===== config.mk =====
export PLATFORM = ihp-sg13g2
export DESIGN_NAME = alu_control_pipe_flat
export DESIGN_NICKNAME = d
export VERILOG_FILES = /design/src/rtl/alu_control_pipe_pkg.sv /design/src/rtl/alu_control_pipe_if.sv /design/src/rtl/alu_control_pipe_decode.sv /design/src/rtl/alu_control_pipe.sv /design/src/flat_wrapper.sv
export SDC_FILE = /design/constraint.sdc
export NUM_CORES = 1
export LEC_CHECK = 0
export ABC_AREA = 1
export BUFFER_PORTS_ARGS = -buffer_cell sg13g2_buf_1
export CELL_PAD_IN_SITES_DETAIL_PLACEMENT = 1
export CELL_PAD_IN_SITES_GLOBAL_PLACEMENT = 1
export CORE_MARGIN = 17
export CORE_UTILIZATION = 30
export DETAILED_ROUTE_END_ITERATION = 12
export MAX_ROUTING_LAYER = Metal4
export PLACE_DENSITY_LB_ADDON = 0.1
export RECOVER_POWER = 50
export SKIP_CTS_REPAIR_TIMING = 1
export SYNTH_ARGS = -nofsm -noshare
export SYNTH_HDL_FRONTEND = slang
export SYNTH_SLANG_ARGS = --single-unit

===== constraint.sdc =====
create_clock -name CLK -period 1.4 [get_ports CLK]
set_clock_uncertainty 0.1 [all_clocks]
set_input_delay 0.21 -clock CLK [delete_from_list [all_inputs] [get_ports CLK]]
set_output_delay 0.21 -clock CLK [all_outputs]
set_load 0.05 [all_outputs]

===== src/rtl/alu_control_pipe_pkg.sv =====
// Shared ALU-control encodings: ALUop codes, LEGv8 opcodes and 4-bit control words.
package alu_control_pipe_pkg;

  localparam int unsigned OP_W   = 11;
  localparam int unsigned OPI_W  = 10;
  localparam int unsigned CTRL_W = 4;

  typedef enum logic [1:0] {
    ALUOP_LDST  = 2'b00,
    ALUOP_CBZ   = 2'b01,
    ALUOP_RTYPE = 2'b10,
    ALUOP_ITYPE = 2'b11
  } aluop_e;

  localparam logic [OP_W-1:0] OPC_ADD = 11'b10001011000;
  localparam logic [OP_W-1:0] OPC_SUB = 11'b11001011000;
  localparam logic [OP_W-1:0] OPC_AND = 11'b10001010000;
  localparam logic [OP_W-1:0] OPC_ORR = 11'b10101010000;
  localparam logic [OP_W-1:0] OPC_EOR = 11'b11001010000;
  localparam logic [OP_W-1:0] OPC_LSL = 11'b11010011011;
  localparam logic [OP_W-1:0] OPC_LSR = 11'b11010011010;

  localparam logic [OPI_W-1:0] OPI_ADDI = 10'b1001000100;
  localparam logic [OPI_W-1:0] OPI_SUBI = 10'b1101000100;
  localparam logic [OPI_W-1:0] OPI_ANDI = 10'b1001001000;
  localparam logic [OPI_W-1:0] OPI_ORRI = 10'b1011001000;

  localparam logic [CTRL_W-1:0] CTRL_AND     = 4'b0000;
  localparam logic [CTRL_W-1:0] CTRL_ORR     = 4'b0001;
  localparam logic [CTRL_W-1:0] CTRL_ADD     = 4'b0010;
  localparam logic [CTRL_W-1:0] CTRL_LSL     = 4'b0011;
  localparam logic [CTRL_W-1:0] CTRL_LSR     = 4'b0100;
  localparam logic [CTRL_W-1:0] CTRL_SUB     = 4'b0110;
  localparam logic [CTRL_W-1:0] CTRL_PASSB   = 4'b0111;
  localparam logic [CTRL_W-1:0] CTRL_EOR     = 4'b1010;
  localparam logic [CTRL_W-1:0] CTRL_ILLEGAL = 4'b1111;

  typedef struct packed {
    logic [CTRL_W-1:0] ctrl;
    logic              illegal;
  } ctrl_word_t;

endpackage


===== src/rtl/alu_control_pipe_if.sv =====
// ID->EX decode handshake: request {ALUop, Opcode} in, control word out.
interface alu_control_pipe_if;
  import alu_control_pipe_pkg::*;

  logic              in_valid;
  logic              in_ready;
  logic [1:0]        ALUop;
  logic [OP_W-1:0]   Opcode;
  logic              out_valid;
  logic              out_ready;
  logic [CTRL_W-1:0] ALUCtrl;
  logic              illegal;

  modport master (
    output in_valid, ALUop, Opcode, out_ready,
    input  in_ready, out_valid, ALUCtrl, illegal
  );

  modport slave (
    input  in_valid, ALUop, Opcode, out_ready,
    output in_ready, out_valid, ALUCtrl, illegal
  );
endinterface


===== src/rtl/alu_control_pipe_decode.sv =====
// Combinational {ALUop, Opcode} -> {ALUCtrl, illegal} decoder.
module alu_control_pipe_decode
  import alu_control_pipe_pkg::*;
#(
  parameter int unsigned EXT_OPS = 1
) (
  input  logic [1:0]      ALUop,
  input  logic [OP_W-1:0] Opcode,
  output ctrl_word_t      dec_c
);

  // Anything not matched below falls through to the illegal word.
  always_comb begin
    dec_c = '{ctrl: CTRL_ILLEGAL, illegal: 1'b1};
    case (aluop_e'(ALUop))
      ALUOP_LDST: dec_c = '{ctrl: CTRL_ADD,   illegal: 1'b0};
      ALUOP_CBZ:  dec_c = '{ctrl: CTRL_PASSB, illegal: 1'b0};
      ALUOP_RTYPE: begin
        case (Opcode)
          OPC_ADD: dec_c = '{ctrl: CTRL_ADD, illegal: 1'b0};
          OPC_SUB: dec_c = '{ctrl: CTRL_SUB, illegal: 1'b0};
          OPC_AND: dec_c = '{ctrl: CTRL_AND, illegal: 1'b0};
          OPC_ORR: dec_c = '{ctrl: CTRL_ORR, illegal: 1'b0};
          OPC_EOR: dec_c = '{ctrl: CTRL_EOR, illegal: 1'b0};
          OPC_LSL: dec_c = '{ctrl: CTRL_LSL, illegal: 1'b0};
          OPC_LSR: dec_c = '{ctrl: CTRL_LSR, illegal: 1'b0};
          default: ;
        endcase
      end
      ALUOP_ITYPE: begin
        // Opcode bit 0 is part of the immediate field for I-type.
        if (EXT_OPS != 0) begin
          case (Opcode[OP_W-1:1])
            OPI_ADDI: dec_c = '{ctrl: CTRL_ADD, illegal: 1'b0};
            OPI_SUBI: dec_c = '{ctrl: CTRL_SUB, illegal: 1'b0};
            OPI_ANDI: dec_c = '{ctrl: CTRL_AND, illegal: 1'b0};
            OPI_ORRI: dec_c = '{ctrl: CTRL_ORR, illegal: 1'b0};
            default: ;
          endcase
        end
      end
      default: ;
    endcase
  end

endmodule


===== src/rtl/alu_control_pipe.sv =====
// Pipelined ALU-control decoder between ID and EX: valid/ready stages, flush,
// illegal-opcode flag and saturating illegal counter.
module alu_control_pipe
  import alu_control_pipe_pkg::*;
#(
  parameter int unsigned STAGES  = 1,
  parameter int unsigned EXT_OPS = 1,
  parameter int unsigned CNT_W   = 8
) (
  input  logic             CLK,
  input  logic             Reset,
  alu_control_pipe_if.slave bus,
  input  logic             flush,
  output logic [CNT_W-1:0] ill_count
);

  localparam logic [CNT_W-1:0] CNT_MAX = '1;

  if (STAGES < 1 || STAGES > 4) begin : g_bad_stages
    $error("alu_control_pipe: STAGES must be 1..4");
  end

  ctrl_word_t dec_c;
  logic       stall_c;
  logic       accept_c;

  alu_control_pipe_decode #(.EXT_OPS(EXT_OPS)) u_decode (
    .ALUop  (bus.ALUop),
    .Opcode (bus.Opcode),
    .dec_c  (dec_c)
  );

  // The whole pipe freezes while the last stage waits on EX; bubbles included.
  assign stall_c      = bus.out_valid & ~bus.out_ready;
  assign accept_c     = bus.in_valid & ~stall_c & ~flush;
  assign bus.in_ready = ~stall_c;

  for (genvar i = 0; i < STAGES; i++) begin : g_stage
    logic       vld_q;
    ctrl_word_t pay_q;
    logic       vld_in_c;
    ctrl_word_t pay_in_c;

    if (i == 0) begin : g_head
      assign vld_in_c = accept_c;
      assign pay_in_c = dec_c;
    end else begin : g_body
      assign vld_in_c = g_stage[i-1].vld_q;
      assign pay_in_c = g_stage[i-1].pay_q;
    end

    // Flush only drops valid bits; payload is don't-care once invalid.
    always_ff @(posedge CLK) begin
      if (Reset) begin
        vld_q <= 1'b0;
        pay_q <= '0;
      end else if (flush) begin
        vld_q <= 1'b0;
      end else if (!stall_c) begin
        vld_q <= vld_in_c;
        pay_q <= pay_in_c;
      end
    end
  end

  assign bus.out_valid = g_stage[STAGES-1].vld_q;
  assign bus.ALUCtrl   = g_stage[STAGES-1].pay_q.ctrl;
  assign bus.illegal   = g_stage[STAGES-1].pay_q.illegal;

  // Counts illegal entries at accept time; later flushes never undo a count.
  always_ff @(posedge CLK) begin
    if (Reset) begin
      ill_count <= '0;
    end else if (accept_c && dec_c.illegal && (ill_count != CNT_MAX)) begin
      ill_count <= ill_count + CNT_W'(1);
    end
  end

endmodule

===== src/flat_wrapper.sv =====
// flat-port wrapper written by rule: the top's interface ports become plain ports
module alu_control_pipe_flat import alu_control_pipe_pkg::*;
#(
  parameter int unsigned STAGES  = 1,
  parameter int unsigned EXT_OPS = 1,
  parameter int unsigned CNT_W   = 8
)
  (CLK, Reset, flush, ill_count, bus_in_valid, bus_ALUop, bus_Opcode, bus_out_ready, bus_in_ready, bus_out_valid, bus_ALUCtrl, bus_illegal);
  alu_control_pipe_if bus_i ();
  input  logic CLK;
  input  logic Reset;
  input  logic flush;
  output logic [CNT_W-1:0] ill_count;
  input wire logic [$bits(bus_i.in_valid)-1:0] bus_in_valid;
  input wire logic [$bits(bus_i.ALUop)-1:0] bus_ALUop;
  input wire logic [$bits(bus_i.Opcode)-1:0] bus_Opcode;
  input wire logic [$bits(bus_i.out_ready)-1:0] bus_out_ready;
  output wire logic [$bits(bus_i.in_ready)-1:0] bus_in_ready;
  output wire logic [$bits(bus_i.out_valid)-1:0] bus_out_valid;
  output wire logic [$bits(bus_i.ALUCtrl)-1:0] bus_ALUCtrl;
  output wire logic [$bits(bus_i.illegal)-1:0] bus_illegal;
  assign bus_i.in_valid = bus_in_valid;
  assign bus_i.ALUop = bus_ALUop;
  assign bus_i.Opcode = bus_Opcode;
  assign bus_i.out_ready = bus_out_ready;
  assign bus_in_ready = bus_i.in_ready;
  assign bus_out_valid = bus_i.out_valid;
  assign bus_ALUCtrl = bus_i.ALUCtrl;
  assign bus_illegal = bus_i.illegal;
  alu_control_pipe #(.STAGES(STAGES), .EXT_OPS(EXT_OPS), .CNT_W(CNT_W)) u_core (.CLK(CLK), .Reset(Reset), .bus(bus_i), .flush(flush), .ill_count(ill_count));
endmodule

==> results of run 1 <==
## layer usage
layer	part of all wire	global-route usage	wire length, um
Metal5	0	-	0
Metal4	0.0016	0	6
Metal3	0.48	0.0734	1790
Metal2	0.52	0.0969	1920
## flip-flops by register name (all words and copies together) (netlist names)
signal                count
u_core.bus.ALUCtrl        4
u_core.bus.out_valid      1
u_core.ill_count          8
u_core.bus.illegal        1
## power by group
group | switching (W) | internal [W] | total, W
clock network | 0.0000833 | 0.0000792 | 0.000163
registers | 0.00000435 | 0.000554 | 0.000558
logic | 0.0000766 | 0.0000332 | 0.000110
## cell usage after synthesis
cell type | instances | share of area
nand2_1 | 18 | 0.072
nand3_1 | 16 | 0.080
inv_1 | 15 | 0.045
a21oi_1 | 14 | 0.070
dfrbpq_1 | 14 | 0.38
nor2_1 | 11 | 0.044
nand2_2 | 9 | 0.054
o21ai_1 | 8 | 0.040
nor2_2 | 6 | 0.036
inv_2 | 4 | 0.016
nand3b_1 | 3 | 0.021
inv_4 | 2 | 0.012
nand2b_1 | 2 | 0.010
nor2b_1 | 2 | 0.010
nor2b_2 | 2 | 0.014
nor3_1 | 2 | 0.010
nor3_2 | 2 | 0.018
xnor2_1 | 2 | 0.016
a21oi_2 | 1 | 0.0080
and2_1 | 1 | 0.0050
and3_1 | 1 | 0.0070
buf_8 | 1 | 0.013
nand4_1 | 1 | 0.0060
tiehi | 1 | 0.0040
xor2_1 | 1 | 0.0080
## worst max-delay path: stages (launching register included)
cell and delay, ns:
dfrbpq_1 0.18, nand2b_1 0.07, nand2_2 0.07, inv_1 0.15, nand2_2 0.11, nor2_2 0.13, buf_1 0.13, nand3_1 0.09
a21oi_1 0.10
## cell families (layout without fill, tap and decap cells)
family / count (synthesis) / after routing
AND/OR/NAND/NOR: 76 / 76
flip-flops: 14 / 14
buffers and inverters: 22 / 65
AO/OA/AOI/OAI: 23 / 23
XOR/XNOR: 3 / 3
other: 1 / 14
## worst min path at each step
stage / to / slack, ns / cells past startpoint
final: u_core.bus.out_valid$_SDFFE_PP0N_ / 0.13 / 4
after global routing: u_core.ill_count[7]$_SDFFE_PP0P_ / 0.13 / 2
after CTS: u_core.bus.out_valid$_SDFFE_PP0N_ / 0.12 / 4
after detailed placement: u_core.ill_count[1]$_SDFFE_PP0P_ / 0.21 / 2
after global placement: u_core.ill_count[1]$_SDFFE_PP0P_ / 0.20 / 2
after floorplan: u_core.ill_count[4]$_SDFFE_PP0P_ / 0.16 / 1
## area by class of cell
cell class	instances	share of cell area
tie cells	14	0.0458
clock buffers	3	0.0196
repair buffers	41	0.134
inverters	21	0.0588
flip-flops and latches	14	0.310
multi-input cells	102	0.432
## through the flow
| stage | setup TNS, ns | total power (W) |
|---|---|---|
| floorplan | 0 | 0.000639 |
| global placement | 0 | 0.000673 |
| detailed placement | -0.0364 | 0.000676 |
| CTS | 0 | 0.000841 |
| global route | 0 | 0.000865 |
| finish | 0 | 0.000831 |
==> results.cfg, run 1 <==
[worst_hold_path]
hold_path_startpoint = flush
hold_class = input pin to flop

[setup_path]
critPathRequiredTime_ns = 1.35
rrSetupSlack_ns = 0.15
r2r-start = u_core.bus.out_valid$_SDFFE_PP0N_
worstSetupEndpoint = u_core.ill_count[4]$_SDFFE_PP0P_
reg2reg_depth = 8
path_class = flop to flop
arrival_ns = 1.20
crit_start = u_core.bus.out_valid$_SDFFE_PP0N_
r2r_end = u_core.ill_count[4]$_SDFFE_PP0P_
cp-start-kind = flop
cp_max_fo = 8
critPathCaptureType = flop

[floorplan]
rows = 20
core_area_mm2 = 0.00584
initial_utilization = 0.310
die_h_um = 112
die-area_mm2 = 0.0125
pin_count = 33
die_w_um = 112
taps = 0

[clocking]
clk_latency_ns = 0.18
cts_htree_levels = 1
path_clk_slew_ns = 0.05
clockRootBuffer = buf_4
cts_buffers = 3
cts.path.max_buffers = 2
cts_tree = built
clock_sinks = 14

[final_layout]
area_growth_pct = 22.8
nFillCells = 473
mostFrequentLayoutCells = buf_1 (41), nand2_1 (18), inv_1 (16), nand3_1 (16)
fin_util = 0.380
layout_commonest_cell = buf_1
multi_input_area_um2 = 960
nets = 215
insertedDiodeCount = 0
drive_gt1_frac = 0.149
instances_no_fill = 195
fin_area_mm2 = 0.00222
ff_latch_area_um2 = 688

[route]
vias = 985
drc = 0
drt_iter0_drc = 23
viasPerCell = 5.05
routed_wl_um = 3720
ant_nets = 0
post_drt_wl_per_cell_um = 19.1
dr.pass1.iters = 4

[place]
hpwl_um = 3240
io_buffers = 32
dpl_cell_area_mm2 = 0.00216
numPlacedInstances = 190
dp_slack_ns = -0.0233
routabilityCongestion = 0.649

[logic_synthesis]
mappedNetlistArea_mm2 = 0.00181
synth_xor_area_frac = 0.0241
yosysUniqueCellTypes = 25
ys_seq_area_frac = 0.379
syn_area_per_cell_um2 = 13.0
synth-seq-cells = 14
synth-compound-area-share = 0.118
synth_comb_area_leader = simple AND/OR/NAND/NOR gates
synthMuxAreaShare = 0
syn_inst = 139
yosys.area_share.simple = 0.388
yosys_warnings = 1

[timing]
post-route-min-period_ns = 1.25
hold_ws_ns = 0.125
maxSlewHeadroom = 0.905
finalCritPeriodShare = 0.895
rsz0062_at_grt = no
drv_fanout = 0
setup_ws_ns = 0.148
tightest_slew_ns = 0.238
hold_viol = 0
setup_viol = 0
slew_viol_final = 0
clock.fmax_ghz = 0.798

[grt]
first_global_vias = 1075
overflow = 0
antenna_found_initial = 0
grtUsageTotal = 0.0584
grt_max_degree = 9
grt_pass1_wl_um = 5950

[pwr]
irDropWorstVdd_mv = 1.93
leakagePower_nw = 211
power.density_mw_per_mm2 = 374

[run]
max_cap_viol_count = 0

[status]
status = completed
Power figures use the tool's default switching activity.
==> inputs of run 2 (changes only) <==
--- a/config.mk
+++ b/config.mk
@@ -9,12 +9,12 @@
 export BUFFER_PORTS_ARGS = -buffer_cell sg13g2_buf_1
 export CELL_PAD_IN_SITES_DETAIL_PLACEMENT = 1
 export CELL_PAD_IN_SITES_GLOBAL_PLACEMENT = 1
+export CORE_ASPECT_RATIO = 1.5
 export CORE_MARGIN = 17
 export CORE_UTILIZATION = 30
 export DETAILED_ROUTE_END_ITERATION = 12
 export MAX_ROUTING_LAYER = Metal4
 export PLACE_DENSITY_LB_ADDON = 0.1
-export RECOVER_POWER = 50
 export SKIP_CTS_REPAIR_TIMING = 1
 export SYNTH_ARGS = -nofsm -noshare
 export SYNTH_HDL_FRONTEND = slang
==> run 2 against run 1 <==
  * Sequential share of layout area down 0.90 points
  * Hold slack better by 0.0045 ns
  * Utilization up 2.2 points
  * First-iteration DRC count rose to 2.8 times the previous value
  * Highest routed layer unchanged
==> results.cfg, run 2 (synthesis gave the netlist of run 1 again) <==
[final_layout]
layout_commonest_cell = buf_1
multi_input_area_um2 = 962
regMostFlops = u_core.ill_count
nets = 224
area_growth_pct = 26.8
ff_latch_area_um2 = 689
nFillCells = 462
mostFrequentLayoutCells = buf_1 (49), nand2_1 (18), nand3_1 (16)
drive_gt1_frac = 0.162
largest_reg_flops = 8
insertedDiodeCount = 0

[pwr]
power.density_mw_per_mm2 = 366
irDropWorstVdd_mv = 1.10
leakagePower_nw = 196

[setup_path]
path_class = flop to flop
cp_max_fo = 7
critPathCaptureType = flop
cp-start-kind = flop
critPathRequiredTime_ns = 1.36
arrival_ns = 1.30

[place]
hpwl_um = 3620
io_buffers = 32
routabilityCongestion = 0.630

[timing]
tns_ns = 0
slew_viol_final = 0
setup_viol = 0
clock.fmax_ghz = 0.744
maxSlewHeadroom = 0.902
post-route-min-period_ns = 1.34
drv_fanout = 0
hold_ws_ns = 0.130
tightest_slew_ns = 0.245
finalCritPeriodShare = 0.960
hold_viol = 0

[worst_hold_path]
hold_class = input pin to flop

[route]
highest_layer = Metal4
vias = 1053
viasPerCell = 5.16
post_drt_wl_per_cell_um = 20.8
ant_nets = 0
wl_metal3_um = 1480
wl_metal4_um = 88
drt_iter0_drc = 65
routed_wl_um = 4240
drc = 0
dr.pass1.iters = 4
drt-metal2-wl_um = 2670

[grt]
overflow = 0
grtUsageTotal = 0.0667
first_global_vias = 1042
grt_pass1_wl_um = 6600
antenna_found_initial = 0
grt_max_degree = 9

[floorplan]
pin_count = 33
initial_utilization = 0.317
core_area_mm2 = 0.00570
die_h_um = 129
die_w_um = 97.4
taps = 0
die-area_mm2 = 0.0126
rows = 24

[clocking]
cts_htree_levels = 1
cts.path.max_buffers = 2
cts_tree = built
clock_sinks = 14
cts_buffers = 3
clk_latency_ns = 0.18
clockRootBuffer = buf_4
path_clk_slew_ns = 0.05

[run]
max_cap_viol_count = 0

[status]
status = completed
-- run 2: report_power, final --
group | internal, W | switching, W
logic | 0.0000372 | 0.0000810
registers | 0.000554 | 0.00000466
clock network | 0.0000792 | 0.0000828
-- run 2: per-layer routing --
layer,vias up,track usage
Metal2,461,0.145
Metal3,14,0.0581
Metal1,578,-
Metal4,0,0
Metal5,-,-
-- run 2: final timing paths --
| path | from | endpoint | slack (ns) | cells past startpoint |
|---|---|---|---|---|
| min reg2reg | u_core.ill_count[1]$_SDFFE_PP0P_ | u_core.ill_count[1]$_SDFFE_PP0P_ | 0.22 | 2 |
| min | flush | u_core.bus.out_valid$_SDFFE_PP0N_ | 0.13 | 4 |
| max | u_core.ill_count[0]$_SDFFE_PP0P_ | u_core.ill_count[6]$_SDFFE_PP0P_ | 0.06 | 11 |
| max reg2reg | u_core.ill_count[0]$_SDFFE_PP0P_ | u_core.ill_count[6]$_SDFFE_PP0P_ | 0.06 | 11 |
-- run 2: worst max-delay path, cell delays in order (launching register included) --
cell and delay (ns):
dfrbpq_2 0.21, nand2_2 0.06, nor2_2 0.08, nand2_2 0.08, nor2b_2 0.09, nand2_2 0.08, nor3_2 0.12, nor2_2 0.11
buf_1 0.10, buf_1 0.08, nand3_1 0.05, a21oi_1 0.06
-- run 2: metrics by stage --
step	power (W)	util	std cells	area, um^2	setup WS (ns)
floorplan	0.000639	-	152	1900	0.00471
global placement	0.000675	0.379	190	2160	-0.0206
detailed placement	0.000679	0.379	190	2160	-0.0750
CTS	0.000841	0.387	193	2210	0.0665
global route	0.000875	0.402	204	2290	-0.0216
finish	0.000839	0.402	204	2290	0.0559
-- run 2: layout make-up --
type / count / area share
multi-input cells: 102 / 0.419
flip-flops and latches: 14 / 0.301
repair buffers: 50 / 0.159
inverters: 21 / 0.0578
tie cells: 14 / 0.0443
clock buffers: 3 / 0.0190
==> inputs of run 3 (changes only) <==
--- a/config.mk
+++ b/config.mk
@@ -15,6 +15,7 @@
 export DETAILED_ROUTE_END_ITERATION = 12
 export MAX_ROUTING_LAYER = Metal4
 export PLACE_DENSITY_LB_ADDON = 0.1
+export SETUP_SLACK_MARGIN = 0.4
 export SKIP_CTS_REPAIR_TIMING = 1
 export SYNTH_ARGS = -nofsm -noshare
 export SYNTH_HDL_FRONTEND = slang
==> run 3 against run 2 <==
  * Global-route usage decreased by 0.14 points
  * Setup slack gained 0.11 ns
  * Maximum frequency increased by 8.7%
  * Combinational power up 18%
  * Clock-buffer cell count is 1 higher
  * Utilization increased by 4.3 points
  * Cell area increased by 11%
  * Critical endpoint is now u_core.ill_count[0]$_SDFFE_PP0P_
==> results.cfg, run 3 (synthesis gave the netlist of run 1 again) <==
[status]
status = completed

[route]
drt-metal2-wl_um = 2870
ant_nets = 0
viasPerCell = 4.81
routed_wl_um = 4380
post_drt_wl_per_cell_um = 20.5
drt_iter0_drc = 60
wl_metal3_um = 1440
wl_metal4_um = 74
drc = 0
vias = 1029
dr.pass1.iters = 4

[floorplan]
taps = 0
die-area_mm2 = 0.0126
die_w_um = 97.4
rows = 24
core_area_mm2 = 0.00570
pin_count = 33
initial_utilization = 0.317
die_h_um = 129

[clocking]
path_clk_slew_ns = 0.05
clk_latency_ns = 0.18
cts.path.max_buffers = 2
clock_sinks = 14
cts_buffers = 3
cts_htree_levels = 1
clockRootBuffer = buf_4
cts_tree = built

[grt]
grtUsageTotal = 0.0653
antenna_found_initial = 0
overflow = 0
first_global_vias = 1032
grt_max_degree = 9
grt_pass1_wl_um = 6420

[setup_path]
path_class = flop to flop
arrival_ns = 1.20
critPathRequiredTime_ns = 1.36
critPathCaptureType = flop
cp-start-kind = flop
cp_max_fo = 5
r2r-start = u_core.ill_count[0]$_SDFFE_PP0P_
crit_start = u_core.ill_count[0]$_SDFFE_PP0P_

[final_layout]
nFillCells = 439
regMostFlops = u_core.ill_count
layout_commonest_cell = buf_1
insertedDiodeCount = 0
largest_reg_flops = 8
drive_gt1_frac = 0.271
area_growth_pct = 40.4
mostFrequentLayoutCells = buf_1 (48), nand3_1 (16), inv_1 (14), nand2_2 (14), tiehi (14)
fin_util = 0.445
nets = 233

[worst_hold_path]
hold_class = input pin to flop
hold_path_startpoint = flush

[timing]
slew_viol_final = 0
maxSlewHeadroom = 0.905
drv_fanout = 0
post-route-min-period_ns = 1.24
hold_viol = 0
finalCritPeriodShare = 0.883
tightest_slew_ns = 0.237
rsz0062_at_grt = yes
setup_viol = 0
clock.fmax_ghz = 0.809

[pwr]
leakagePower_nw = 187
power.density_mw_per_mm2 = 343
power_w = 0.000871
irDropWorstVdd_mv = 2.56

[place]
routabilityCongestion = 0.623
io_buffers = 32
hpwl_um = 3560

[run]
max_cap_viol_count = 0
## run 3: final timing paths
kind                                                          end  slack [ns]  depth (start not counted)
worst max-delay path             u_core.ill_count[0]$_SDFFE_PP0P_        0.16                         11
worst min-delay path            u_core.bus.out_valid$_SDFFE_PP0N_        0.12                          4
worst max register to register   u_core.ill_count[0]$_SDFFE_PP0P_        0.16                         11
worst min register to register   u_core.ill_count[3]$_SDFFE_PP0P_        0.24                          2
## run 3: layout make-up
cell class | count | area (um^2) | area share
timing repair buffer | 59 | 544 | 0.214
clock buffer | 4 | 50.8 | 0.0200
multi-input combinational | 102 | 1010 | 0.397
tie | 14 | 102 | 0.0400
sequential | 14 | 693 | 0.273
inverter | 21 | 142 | 0.0557
## run 3: worst max-delay path, stage by stage (launching register included)
cell and delay, ns:
dfrbpq_2 0.20, nand2_2 0.05, nor2_2 0.08, nand2_2 0.06, nor2b_2 0.08, nand2_2 0.08
nor3_2 0.12, nor2_2 0.09, and2_1 0.11, nand2_2 0.03, nand2_1 0.05, nor2_1 0.05
## run 3: power by group
part | internal (W) | switching (W) | total, W
combinational | 0.0000545 | 0.0000841 | 0.000139
sequential | 0.000554 | 0.00000441 | 0.000559
clock | 0.0000872 | 0.0000858 | 0.000173
## run 3: per-stage QoR
step / cell area (um^2) / worst slack (ns) / instances / setup TNS [ns] / hold WS, ns
after floorplan: 1920 / 0.104 / 152 / 0 / 0.163
after global placement: 2190 / 0.00697 / 191 / 0 / 0.199
after detailed placement: 2190 / -0.00666 / 191 / -0.00966 / 0.205
after CTS: 2240 / 0.0840 / 195 / 0 / 0.115
after global routing: 2540 / 0.0616 / 214 / 0 / 0.132
final: 2540 / 0.164 / 214 / 0 / 0.120
## run 3: metal layers
metal   track usage  vias to the layer above  part of all wire
Metal1            -                      598                 -
Metal2        0.145                      417              0.65
Metal3       0.0549                       14              0.33
Metal4            0                        0             0.017
Metal5            -                        -                 0
